`config.mk`:
```
export PLATFORM = ihp-sg13g2
export DESIGN_NAME = hazard_ctrl
export DESIGN_NICKNAME = d
export VERILOG_FILES = /design/src/rtl/hazard_ctrl.sv
export SDC_FILE = /design/constraint.sdc
export NUM_CORES = 1
export LEC_CHECK = 0
export ABC_AREA = 1
export BUFFER_PORTS_ARGS = -buffer_cell sg13g2_buf_2
export CAP_MARGIN = 25
export CELL_PAD_IN_SITES_DETAIL_PLACEMENT = 0
export CELL_PAD_IN_SITES_GLOBAL_PLACEMENT = 1
export CORE_ASPECT_RATIO = 1.25
export CORE_MARGIN = 17
export CORE_UTILIZATION = 35
export CTS_CLUSTER_DIAMETER = 40
export CTS_CLUSTER_SIZE = 8
export DETAILED_ROUTE_END_ITERATION = 8
export PLACE_DENSITY_LB_ADDON = 0.1
export SETUP_SLACK_MARGIN = 0.15
export SYNTH_ARGS = -nofsm -noshare
export SYNTH_HDL_FRONTEND = slang
export SYNTH_SLANG_ARGS = --single-unit
export TNS_END_PERCENT = 5
```
`constraint.sdc`:
```
create_clock -name clk -period 2.9 [get_ports clk]
set_input_delay 0.145 -clock clk [delete_from_list [all_inputs] [get_ports clk]]
set_output_delay 0.145 -clock clk [all_outputs]
set_load 0.1 [all_outputs]
```
`src/rtl/hazard_ctrl.sv`:
```
// ---------------------------------------------------------------------------
// hazard_ctrl
//
// Pipeline hazard controller. Decides, every cycle, which pipeline banks
// (PC, F/D, D/E, E/M, M/W) hold their contents and which load a bubble.
// Decisions are purely combinational from the current inputs and the
// registered controller state, so the banks act on them at the very next
// rising edge.
//
// Ports
//   clk, global_rst             clock and synchronous active-high reset
//   read_reg_1_FD/read_reg_2_FD decode-stage source register numbers
//   uses_reg_1_FD/uses_reg_2_FD decode instruction really reads that source
//   write_reg_sel_DE            execute-stage destination register
//   reg_write_en_DE             execute instruction writes a register
//   mem_enable_DE               execute instruction accesses data memory
//   mem_write_en_DE             execute instruction is a store
//   branch_taken_EX             execute redirects the PC this edge
//   imem_stall, dmem_stall      memory not ready
//   dump_MW                     halt instruction in writeback
//   freeze_*                    hold the corresponding register
//   clr_*                       load all-zero bubble into the bank
//   hazard_state                00 RUN, 01 DISCARD, 10 HALT
//   stall_count                 saturating count of stalled fetch cycles
//   flush_count                 saturating count of applied branch flushes
// ---------------------------------------------------------------------------
module hazard_ctrl (
    input  logic        clk,
    input  logic        global_rst,
    input  logic [2:0]  read_reg_1_FD,
    input  logic [2:0]  read_reg_2_FD,
    input  logic        uses_reg_1_FD,
    input  logic        uses_reg_2_FD,
    input  logic [2:0]  write_reg_sel_DE,
    input  logic        reg_write_en_DE,
    input  logic        mem_enable_DE,
    input  logic        mem_write_en_DE,
    input  logic        branch_taken_EX,
    input  logic        imem_stall,
    input  logic        dmem_stall,
    input  logic        dump_MW,
    output logic        freeze_PC,
    output logic        freeze_FD,
    output logic        freeze_DE,
    output logic        freeze_EM,
    output logic        clr_FD,
    output logic        clr_DE,
    output logic        clr_EM,
    output logic        clr_MW,
    output logic [1:0]  hazard_state,
    output logic [15:0] stall_count,
    output logic [15:0] flush_count
);

    typedef enum logic [1:0] {
        RUN     = 2'b00,
        DISCARD = 2'b01,
        HALT    = 2'b10
    } state_t;

    state_t state;
    state_t next_state;
    logic   load_use;
    logic   flush_applied;

    // A load in execute whose destination feeds a source the decode
    // instruction actually reads cannot be forwarded in time.
    always_comb begin
        load_use = mem_enable_DE && !mem_write_en_DE && reg_write_en_DE &&
                   ((uses_reg_1_FD && (read_reg_1_FD == write_reg_sel_DE)) ||
                    (uses_reg_2_FD && (read_reg_2_FD == write_reg_sel_DE)));
    end

    // Priority-ordered hazard decisions. In DISCARD the F/D bank is bubbled
    // whenever it is allowed to load, including the cycle the stale fetch
    // finally returns; during a dmem stall F/D is frozen instead, so the
    // bubble is deferred until the stall releases.
    always_comb begin
        freeze_PC     = 1'b0;
        freeze_FD     = 1'b0;
        freeze_DE     = 1'b0;
        freeze_EM     = 1'b0;
        clr_FD        = 1'b0;
        clr_DE        = 1'b0;
        clr_EM        = 1'b0;
        clr_MW        = 1'b0;
        flush_applied = 1'b0;

        if (global_rst) begin
            // everything released while in reset
        end else if (state == HALT) begin
            freeze_PC = 1'b1;
            clr_FD    = 1'b1;
        end else if (dmem_stall) begin
            freeze_PC = 1'b1;
            freeze_FD = 1'b1;
            freeze_DE = 1'b1;
            freeze_EM = 1'b1;
            clr_MW    = 1'b1;
        end else begin
            if (branch_taken_EX) begin
                clr_FD        = 1'b1;
                clr_DE        = 1'b1;
                flush_applied = 1'b1;
            end else if (load_use) begin
                freeze_PC = 1'b1;
                freeze_FD = 1'b1;
                clr_DE    = 1'b1;
            end else if (imem_stall) begin
                freeze_PC = 1'b1;
                clr_FD    = 1'b1;
            end

            if (state == DISCARD) begin
                clr_FD = 1'b1;
            end
        end
    end

    // Next-state logic. A redirect while the fetch is still outstanding
    // means the instruction eventually returned belongs to the old path, so
    // DISCARD remembers to drop it. Halt waits for any dmem stall to clear.
    always_comb begin
        next_state = state;
        if (dump_MW && !dmem_stall) begin
            next_state = HALT;
        end else begin
            case (state)
                RUN: begin
                    if (branch_taken_EX && imem_stall && !dmem_stall) begin
                        next_state = DISCARD;
                    end
                end
                DISCARD: begin
                    if (!imem_stall && !dmem_stall) begin
                        next_state = RUN;
                    end
                end
                HALT:    next_state = HALT;
                default: next_state = RUN;
            endcase
        end
    end

    // State register.
    always_ff @(posedge clk) begin
        if (global_rst) begin
            state <= RUN;
        end else begin
            state <= next_state;
        end
    end

    // Saturating performance counters; frozen while halted.
    always_ff @(posedge clk) begin
        if (global_rst) begin
            stall_count <= 16'h0000;
            flush_count <= 16'h0000;
        end else begin
            if (freeze_PC && (state != HALT) && (stall_count != 16'hFFFF)) begin
                stall_count <= stall_count + 16'h0001;
            end
            if (flush_applied && (flush_count != 16'hFFFF)) begin
                flush_count <= flush_count + 16'h0001;
            end
        end
    end

    assign hazard_state = state;

endmodule

```
* Word-level counts from Yosys, hierarchy flattened
Cells that the tools add are included. Widths: inputs -> output; s select.
Storage, ports and cells: flip-flop bits (word level) 34, latch bits 0, bits in writable memories 0, bits in read-only memories 0, bits of input ports 20, output and inout bits 42, memories 0
Operators by class: add/sub/neg operators 2, multipliers 0, divide/modulo/power cells 0, $lt $le $gt $ge 0, equal/unequal tests 11, shifts and indexed selects 0, muxes and demuxes 32, bitwise gates (word level) 0, reductions and logical operators 20
Operator list (count):
- $add 16x1->16 const B | 2
- $ne 16x16->1 const B | 2
- $mux 1 | 28
- $logic_and 1x1->1 | 12
- $eq 3x3->1 | 2
- $mux 2 | 3
- $pmux 2 s3 | 1
- $ne 2x2->1 const B | 2
- $reduce_and 2->1 | 2
- $logic_not 1->1 | 3
- $ne 3x1->1 const B | 1
- $ne 3x3->1 const B | 1
- $eq 2x1->1 const B | 1
- $eq 2x2->1 const B | 1
- $logic_not 2->1 | 1
- $ne 2x1->1 const B | 1
- $reduce_or 2->1 | 1
- $logic_or 1x1->1 | 1

* Depth between registers and ports, before layout
Gate-level depths: netlist (run 1).
depth after elaboration 11, depth in mapped cells 16, mapped depth without buffers 15

* Worst setup path after synthesis (run 1)
OpenSTA, ideal clock, no wires.
path type reg2out, start point register state[0], in the netlist hazard_state[0], end point output port freeze_FD, arrival 1.956 ns, required time 2.755 ns, path slack 0.799 ns, cell stages (with the launch flop) 6, path through dfrbpq_1 -> nor2_1 -> nor2_1 -> inv_1 -> nor2_1 -> or2_1
On the way: word-level cells in the longest chain between the ends 3
RTL lines:
- start, declared | line 61 | state_t state;
- start signal, assigned | line 150 | state <= next_state;
- $eq 2x2->1 | line 91 | end else if (state == HALT) begin
- $mux 1 | line 91
- $mux 1 | line 89 | if (global_rst) begin
- end, declared | line 43 | output logic freeze_FD,
Every way passes these cells.

* Worst setup path after layout (run 1)
start point register stall_count[0], end point register stall_count[6]
On the way: word-level cells in the longest chain between the ends 2, elaborated cells on any way between the ends 3, classes of those cells add/sub (1); eq/ne (1); reduce/logical (1)
RTL lines:
- start, declared | line 51 | output logic [15:0] stall_count,
- start signal, assigned | line 161 | stall_count <= stall_count + 16'h0001;
- branches (longest 2 deep; another with $add 16x1->16)
Several ways; the timed one is not identified. A chain may end at the register's enable or synchronous reset.

==> results of run 1 <==
==> worst max-delay path by stage <==
stage                    startpoint  slack [ns]  depth (start not counted)        endpoint
floorplan           hazard_state[0]        0.80                          5       freeze_FD
global placement     stall_count[0]        0.51                         16  stall_count[6]
detailed placement   stall_count[0]        0.52                         16  stall_count[6]
CTS                  stall_count[0]        0.49                         16  stall_count[6]
global route         stall_count[0]        0.21                         16  stall_count[5]
finish               stall_count[0]        0.53                         16  stall_count[6]
==> where the power goes <==
part | internal (mW) | switching (mW)
clock network | 0.120 | 0.120
registers | 0.645 | 0.00600
logic | 0.0313 | 0.0962
==> cell families after synthesis <==
kind of cell              after synthesis  share of synthesized area
AOI/OAI and AO/OA                      30                    0.07547
xor gates and xnor gates               22                    0.08462
buffers and inverters                  38                    0.07500
DFF                                    34                     0.4414
other                                   2                   0.003846
and+or+nand+nor                       145                     0.3197
==> metal layers <==
layer,part of all wire,track usage,vias up
Metal5,0,0,-
Metal2,0.62,0.1672,746
Metal1,-,-,1076
Metal4,0.0074,0,0
Metal3,0.37,0.07686,8
==> worst max-delay path: stages, from the launching register on <==
cell,delay (ns)
sg13g2_dfrbpq_1,0.21
sg13g2_nand2_1,0.08
sg13g2_nor2_1,0.10
sg13g2_nand2_1,0.10
sg13g2_nor2b_1,0.09
sg13g2_nand2_1,0.08
sg13g2_nor2_1,0.11
sg13g2_nand2_1,0.12
sg13g2_nor2_2,0.10
sg13g2_nand3_1,0.13
sg13g2_nor2b_1,0.19
sg13g2_nand4_1,0.41
sg13g2_buf_1,0.18
sg13g2_buf_1,0.15
sg13g2_nand2_1,0.07
sg13g2_nor2_1,0.04
sg13g2_nor3_1,0.09
==> flip-flops by register name, indices dropped and copies added (netlist names) <==
| name | cells |
|---|---|
| stall_count | 16 |
| hazard_state | 2 |
| flush_count | 16 |
==> cells in the mapped netlist (2+ instances only) <==
| cell type | number |
|---|---|
| sg13g2_nand2b_1 | 3 |
| sg13g2_a221oi_1 | 2 |
| sg13g2_nand4_1 | 6 |
| sg13g2_buf_4 | 4 |
| sg13g2_nand2_2 | 3 |
| sg13g2_nor3_1 | 4 |
| sg13g2_nor3_2 | 3 |
| sg13g2_nor2_1 | 44 |
| sg13g2_nand3_1 | 31 |
| sg13g2_buf_1 | 6 |
| sg13g2_nor2b_1 | 3 |
| sg13g2_a21oi_1 | 23 |
| sg13g2_nand2_1 | 43 |
| sg13g2_xor2_1 | 3 |
| sg13g2_dfrbpq_1 | 34 |
| sg13g2_inv_1 | 24 |
| sg13g2_xnor2_1 | 19 |
| sg13g2_o21ai_1 | 4 |
| sg13g2_nor2_2 | 2 |
==> per-stage QoR <==
| stage | setup WS (ns) | cell area [um2] | std cells | hold slack, ns | util |
|---|---|---|---|---|---|
| 6_report | 0.5290 | 4667 | 378 | 0.08546 | 0.4465 |
| 5_1_grt | 0.2058 | 4667 | 378 | 0.05873 | 0.4465 |
| 4_1_cts | 0.4926 | 4667 | 378 | 0.07049 | 0.4465 |
| 3_5_place_dp | 0.5249 | 4503 | 363 | 0.2926 | 0.4309 |
| 3_3_place_gp | 0.5085 | 4503 | 363 | 0.2897 | 0.4309 |
| 2_1_floorplan | 0.7992 | 4013 | 304 | 0.2360 | - |
==> cell usage in the layout, fill, tap and decap left out, types with 2 or more instances in the layout <==
cell,instances
sg13g2_tiehi,34
sg13g2_nand4_1,6
sg13g2_nor2_2,2
sg13g2_a221oi_1,2
sg13g2_nand2b_1,3
sg13g2_nor3_1,4
sg13g2_nor3_2,3
sg13g2_inv_1,30
sg13g2_xor2_1,3
sg13g2_buf_4,9
sg13g2_nand2_1,43
sg13g2_nor2_1,44
sg13g2_nand3_1,31
sg13g2_o21ai_1,4
sg13g2_xnor2_1,19
sg13g2_a21oi_1,23
sg13g2_dfrbpq_1,34
sg13g2_buf_1,11
sg13g2_nand2_2,3
sg13g2_buf_2,60
sg13g2_nor2b_1,3
==> cell type report <==
type	instances	share of cell area
multi-input cells	197	0.3880
inverters	26	0.03188
repair buffers	71	0.1337
clock buffers	9	0.02799
flip-flops and latches	34	0.3569
tie cells	35	0.05443
clock inverters	6	0.006998
==> flow_metrics.tcl, run 1 <==
set metrics [dict create \
    hold_path_end "hazard_state[0]" \
    fillCellCount 693 \
    numCtsBuffers 9 \
    tns_ns 0 \
    coreArea_um2 10450 \
    ys_dominant_reg_cell "sg13g2_dfrbpq_1" \
    final-setup-viol-count 0 \
    maxCapViolations 0 \
    grt_max_degree 9 \
    clkLatencyLatePin_ns 0.23 \
    ys_warn_count 1 \
    drc 0 \
    initial_core_util 0.3611 \
    flow.area_growth_from_synthesis_pct 23.65 \
    totalPowerFinal_mw 1.019 \
    cp-start-kind "flip-flop" \
    floorplan.tapcells 0 \
    detail_route.iter0.violations 100 \
    placement.io_buffers 60 \
    worst_hold_path_type "input pin to flip-flop" \
    antenna_left 0 \
    net_count_final 394 \
    crit_type "flip-flop to flip-flop" \
    die-width_um 126.9 \
    first_global_vias 1934 \
    htree_num_levels 3 \
    fin_crit_sh 0.8176 \
    static_leakage_nw 369.8 \
    initial_drt_pass_iterations 4 \
    fanout_violations 0 \
    critical_path_arrival_ns 2.47 \
    r2r_cells 16 \
    num_vias 1830 \
    synth.ff_latch_count 34 \
    finalWorstPathRequiredPeriod_ns 2.371 \
    metal4_wirelength_um 55 \
    synth.cell_area_um2 3774 \
    dp_hpwl_um 5968 \
    antenna_found_initial 0 \
    clock_tree.buffer_depth 2 \
    timing_worst_slew_pin_value_ns 0.4144 \
    r2r_setup_slack_ns 0.53 \
    routed_via_density 4.841 \
    fp-row-count 30 \
    avgSynthCellArea_um2 13.93 \
    synth.lib_cells_used.distinct 29 \
    cts_sinks 34 \
    r2r-start "stall_count[0]" \
    hold_path.startpoint "dump_MW" \
    finalMaxSlewViolations 0 \
    clock-skew-final_ns 0.004689 \
    tritoncts "done" \
    area_fraction_of_the_dominant_cell_type_after_synthesis 0.4414 \
    route.detailed.wl_per_inst_um 19.74 \
    clkTransAtPathRegs_ns 0.04 \
    gp_congestion 0.4680 \
    design.portCount 62 \
    final-seq-area_um2 1666 \
    die_area_um2 19040 \
    final_hold_viol_count 0 \
    grt_setup_unrepaired "false" \
    synth_cells 271 \
    fmaxAchievable_ghz 0.4218 \
    post-synth-top-area-cell "sg13g2_dfrbpq_1" \
    ctsRootBufferMaster "sg13g2_buf_4" \
    quantity_of_hold_fixing_buffers_added_after_cts 0 \
    multi_input_area_um2 1811 \
    run_status "finished clean" \
    grt_first_pass_wirelength_um 12000 \
    die_h_um 150.1 \
    drt-total-wl_um 7462 \
    post_cts_resize_count 0 \
    antenna-diode-count 0 \
    worst_ir_drop_vdd_uv 1264 \
    cp.required_ns 2.99 \
    post_route_cells_drive_above_1_share 0.2090 \
    path_max_fanout 8 \
    critical_path.endpoint_type "flip-flop" \
    timing.max_slew.rel_slack 0.8347 \
    yosysSeqAreaShare 0.4414 \
    detailroute.wirelength.metal3_um 2773 \
    track_usage 0.05813 \
    global_route.overflow_total 0 \
    crit_reg_reg_endpoint "stall_count[6]" \
    p_per_area_nw_per_um2 218.3 \
    hold-path-cell-count 2 \
    post_cts.repair.setup_buffers 0 \
    synthTopCellsByArea "sg13g2_dfrbpq_1 44%, sg13g2_nor2_1 8.5%, sg13g2_nand2_1 8.3%" \
    detail_route.wirelength.metal2_um 4633 \
]
Power figures use the tool's default switching activity.
==> run 2: changes to the inputs <==
==> constraint.sdc (replaced) <==
create_clock -name clk -period 2.4 [get_ports clk]
set_input_delay 0.12 -clock clk [delete_from_list [all_inputs] [get_ports clk]]
set_output_delay 0.12 -clock clk [all_outputs]
set_load 0.1 [all_outputs]
==> flow_metrics.tcl, run 2 (synthesized netlist as in run 1, its figures left out) <==
set metrics [dict create \
    ctsRootBufferMaster "sg13g2_buf_4" \
    p_per_area_nw_per_um2 260.1 \
    final_hold_viol_count 0 \
    grt_max_degree 9 \
    cp.required_ns 2.51 \
    worst_ir_drop_vdd_uv 2375 \
    finalMaxSlewViolations 0 \
    fp-row-count 30 \
    cp_slowest_cell "sg13g2_nand4_1" \
    floorplan.tapcells 0 \
    fmaxAchievable_ghz 0.4813 \
    die_h_um 150.1 \
    cts_sinks 34 \
    tritoncts "done" \
    finalWorstPathRequiredPeriod_ns 2.078 \
    htree_num_levels 3 \
    stdcell_count 384 \
    clock-skew-final_ns 0.003484 \
    path_max_fanout 8 \
    final-setup-viol-count 0 \
    die-width_um 126.9 \
    post_route_cells_drive_above_1_share 0.2135 \
    worst-path-stages 12 \
    dp_hpwl_um 6163 \
    antenna-diode-count 0 \
    drc 0 \
    critical_path_arrival_ns 2.19 \
    grt_setup_unrepaired "true" \
    clock_tree.buffer_depth 2 \
    layout_commonest_cell "sg13g2_buf_2" \
    first_global_vias 1939 \
    design.portCount 62 \
    static_leakage_nw 364.0 \
    global_route.overflow_total 0 \
    r2r_cells 12 \
    drt-total-wl_um 7726 \
    initial_drt_pass_iterations 4 \
    worst-path-buf-inv 2 \
    timing_worst_slew_pin_value_ns 0.2770 \
    finalHoldWorstSlack_ns 0.05614 \
    clkTransAtPathRegs_ns 0.04 \
    detail_route.iter0.violations 103 \
    critical_path.endpoint_type "flip-flop" \
    antenna_left 0 \
    totalPowerFinal_mw 1.229 \
    fin_crit_sh 0.8658 \
    routed_via_density 4.896 \
    maxCapViolations 0 \
    antenna_found_initial 0 \
    critPathTopFamily "simple AND/OR/NAND/NOR gates" \
    cp-start-kind "flip-flop" \
    coreArea_um2 10450 \
    die_area_um2 19040 \
    flow.area_growth_from_synthesis_pct 25.14 \
    grt_first_pass_wirelength_um 12280 \
    fanout_violations 0 \
    worst_hold_path_type "input pin to flip-flop" \
    run_status "finished clean" \
    num_vias 1880 \
    dp.cells 365 \
    net_count_final 400 \
    placement.io_buffers 60 \
    numCtsBuffers 9 \
    layout.cells.most_common_list "61 x sg13g2_buf_2, 44 x sg13g2_nor2_1, 43 x sg13g2_nand2_1" \
    gp_congestion 0.4791 \
    timing.critical_path.mode_cell "sg13g2_nor3_2" \
    hold-path-cell-count 2 \
    initial_core_util 0.3611 \
    critical_path.max_stage_delay_ns 0.26 \
    clkLatencyLatePin_ns 0.23 \
    quantity_of_hold_fixing_buffers_added_after_cts 0 \
    track_usage 0.05965 \
    tns_ns 0 \
    route.detailed.wl_per_inst_um 20.12 \
    crit_type "flip-flop to flip-flop" \
    timing.max_slew.rel_slack 0.8895 \
    chain_of_cells_forming_the_critical_path "nand2_2 -> nor3_2 -> nand4_1 -> nor3_2 -> nand4_1 -> nor3_2 -> nand3_1 -> buf_1 -> buf_1 -> nand3_1 -> nand2_1 -> nor2_1" \
]
## run 2: cell count changes in the layout (fill, tap and decap cells not counted)
cell	previous run	this run
sg13g2_buf_4	9	10
sg13g2_nor2b_1	3	2
sg13g2_buf_2	60	61
sg13g2_nor2b_2	0	1
sg13g2_buf_1	11	15
## run 2: power by group
group	switching (mW)	total [mW]	internal [mW]
Combinational	0.117	0.155	0.0383
Sequential	0.00738	0.787	0.779
Clock	0.141	0.287	0.145
## run 2: worst paths after layout
kind                        from               to  slack (ns)
setup / recovery  flush_count[0]   flush_count[1]        0.32
hold / removal           dump_MW  hazard_state[0]        0.06
setup reg to reg  flush_count[0]   flush_count[1]        0.32
hold reg to reg   stall_count[6]   stall_count[6]        0.30
## run 2: timing repair
item                       4_1_cts  5_1_grt
gates resized for setup          0        1
setup buffers                    0        4
setup endpoints to repair        0       21
## run 2: worst reg2reg max path, stage delays in order, from the launching register on
cell and delay (ns):
sg13g2_dfrbpq_1 0.24, sg13g2_nand2_2 0.10, sg13g2_nor3_2 0.14, sg13g2_nand4_1 0.21
sg13g2_nor3_2 0.19, sg13g2_nand4_1 0.26, sg13g2_nor3_2 0.17, sg13g2_nand3_1 0.15
sg13g2_buf_1 0.16, sg13g2_buf_1 0.17, sg13g2_nand3_1 0.07, sg13g2_nand2_1 0.06
sg13g2_nor2_1 0.05
## run 2: metal layers
| metal | vias to the layer above | GRT usage | routed length, um |
|---|---|---|---|
| Metal1 | 1088 | - | - |
| Metal2 | 772 | 0.1690 | 4803 |
| Metal3 | 20 | 0.08084 | 2858 |
| Metal4 | 0 | 0 | 64 |
| Metal5 | - | 0 | 0 |
## run 2: through the flow
stage | instance area, um2 | util | setup slack (ns)
2_1_floorplan | 4013 | - | 0.3242
3_3_place_gp | 4520 | 0.4325 | 0.1545
3_5_place_dp | 4520 | 0.4325 | 0.2171
4_1_cts | 4683 | 0.4481 | 0.1916
5_1_grt | 4723 | 0.4519 | 0.1052
6_report | 4723 | 0.4519 | 0.3221
## run 2: area by class of cell
cell class	instances	area, um2
clock buffer	9	130.6
clock inverter	6	32.66
fill	700	5728
inverter	26	148.8
multi-input combinational	197	1814
sequential	34	1666
tie	35	254.0
timing repair buffer	77	676.8
==> run 3: changes to the inputs <==
--- a/config.mk
+++ b/config.mk
@@ -17,6 +17,7 @@
 export CTS_CLUSTER_SIZE = 8
 export DETAILED_ROUTE_END_ITERATION = 8
 export PLACE_DENSITY_LB_ADDON = 0.1
+export REMOVE_ABC_BUFFERS = 1
 export SETUP_SLACK_MARGIN = 0.15
 export SYNTH_ARGS = -nofsm -noshare
 export SYNTH_HDL_FRONTEND = slang
==> flow_metrics.tcl, run 3 (synthesized netlist as in run 1, its figures left out) <==
set metrics [dict create \
    run_status "finished clean" \
    timing_worst_slew_pin_value_ns 0.2651 \
    clock-skew-final_ns 0.006792 \
    finalMaxSlewViolations 0 \
    antenna_left 0 \
    dp_hpwl_um 5979 \
    maxCapViolations 0 \
    detail_route.wirelength.metal2_um 4525 \
    multi_input_area_um2 1811 \
    grt_setup_unrepaired "true" \
    layout_commonest_cell "sg13g2_buf_2" \
    clkTransAtPathRegs_ns 0.04 \
    gp_congestion 0.4682 \
    clkLatencyLatePin_ns 0.22 \
    htree_num_levels 3 \
    design.portCount 62 \
    cp-start-kind "flip-flop" \
    critical_path_arrival_ns 2.09 \
    initial_drt_pass_iterations 4 \
    place_ws_ns 0.3731 \
    timing.critical_path.mode_cell "sg13g2_nor3_2" \
    post_route_cells_drive_above_1_share 0.2098 \
    final-seq-area_um2 1666 \
    fin_crit_sh 0.8303 \
    critical_path.max_stage_delay_ns 0.25 \
    route.detailed.wl_per_inst_um 19.08 \
    post_dp_cell_area_um2 4532 \
    routed_via_density 4.826 \
    first_global_vias 1960 \
    numCtsBuffers 9 \
    crit_type "flip-flop to flip-flop" \
    tritoncts "done" \
    antenna_found_initial 0 \
    metal4_wirelength_um 13 \
    detailroute.wirelength.metal3_um 2825 \
    layout.cells.most_common_list "61 x sg13g2_buf_2, 44 x sg13g2_nor2_1, 43 x sg13g2_nand2_1" \
    floorplan.tapcells 0 \
    coreArea_um2 10450 \
    post-route-util 0.4530 \
    drc 0 \
    final-setup-viol-count 0 \
    routed.top_layer "Metal4" \
    ctsRootBufferMaster "sg13g2_buf_4" \
    global_route.overflow_total 0 \
    path_max_fanout 8 \
    final.setup.worst_slack_ns 0.4073 \
    fanout_violations 0 \
    antenna-diode-count 0 \
    grt_max_degree 9 \
    clock_tree.buffer_depth 2 \
    track_usage 0.05753 \
    cp.required_ns 2.50 \
    critical_path.endpoint_type "flip-flop" \
    fp-row-count 30 \
    net_count_final 402 \
    worst_hold_path_type "input pin to flip-flop" \
    die_area_um2 19040 \
    die-width_um 126.9 \
    num_vias 1863 \
    static_leakage_nw 364.6 \
    detail_route.iter0.violations 76 \
    p_per_area_nw_per_um2 259.1 \
    worst_ir_drop_vdd_uv 1639 \
    flow.area_growth_from_synthesis_pct 25.43 \
    drt-total-wl_um 7364 \
    cp_slowest_cell "sg13g2_nand4_1" \
    cts_sinks 34 \
    chain_of_cells_forming_the_critical_path "nand2_2 -> nor3_2 -> nand4_1 -> nor3_2 -> nand4_1 -> nor3_2 -> nand3_1 -> buf_1 -> buf_1 -> nand3_1 -> nand2_1 -> nor2_1" \
    die_h_um 150.1 \
    fillCellCount 688 \
    final_hold_viol_count 0 \
    fmaxAchievable_ghz 0.5018 \
    placement.io_buffers 60 \
    timing.max_slew.rel_slack 0.8943 \
    grt_first_pass_wirelength_um 12070 \
    initial_core_util 0.3611 \
    final_cell_area_um2 4734 \
    finalWorstPathRequiredPeriod_ns 1.993 \
]
[run 3: worst max-delay path: cells and delay by family (launching register included)]
kind / cells / cell delay [ns]
AND/OR/NAND/NOR: 10 / 1.30
buffers and inverters: 2 / 0.32
flip-flops: 1 / 0.24
[run 3: power breakdown]
part	internal (mW)	switching, mW	total, mW
Combinational	0.0382	0.116	0.154
Sequential	0.779	0.00746	0.787
Clock	0.145	0.140	0.285
[run 3: worst paths after layout]
path	from	to	slack [ns]	depth (start not counted)
worst max-delay path	flush_count[0]	flush_count[1]	0.41	12
worst min-delay path	dump_MW	hazard_state[0]	0.06	2
worst max register to register	flush_count[0]	flush_count[1]	0.41	12
worst min register to register	stall_count[6]	stall_count[6]	0.30	2
[run 3: stage by stage]
| stage | hold WS, ns | total power [mW] | cells | setup TNS (ns) |
|---|---|---|---|---|
| 2_1_floorplan | 0.1727 | 0.9072 | 292 | -1.795 |
| 3_3_place_gp | 0.2936 | 0.9514 | 367 | 0 |
| 3_5_place_dp | 0.2945 | 0.9516 | 367 | 0 |
| 4_1_cts | 0.05227 | 1.243 | 382 | 0 |
| 5_1_grt | 0.04576 | 1.281 | 386 | 0 |
| 6_report | 0.05914 | 1.226 | 386 | 0 |
[run 3: final cells by class]
class                   instances  area share
flip-flops and latches         34      0.3519
repair buffers                 79      0.1460
clock buffers                   9     0.02760
clock inverters                 6    0.006899
tie cells                      35     0.05366
inverters                      26     0.03143
multi-input cells             197      0.3825
[run 3: layer usage]
| metal | up-vias | track usage |
|---|---|---|
| Metal5 | - | 0 |
| Metal4 | 0 | 0 |
| Metal3 | 4 | 0.07970 |
| Metal2 | 763 | 0.1607 |
| Metal1 | 1096 | - |
[run 3: timing repair]
item                                    CTS  global route
endpoints found under the setup margin    0            10
hold buffers                              0             0
resized for setup                         0             0
setup buffers                             0             4
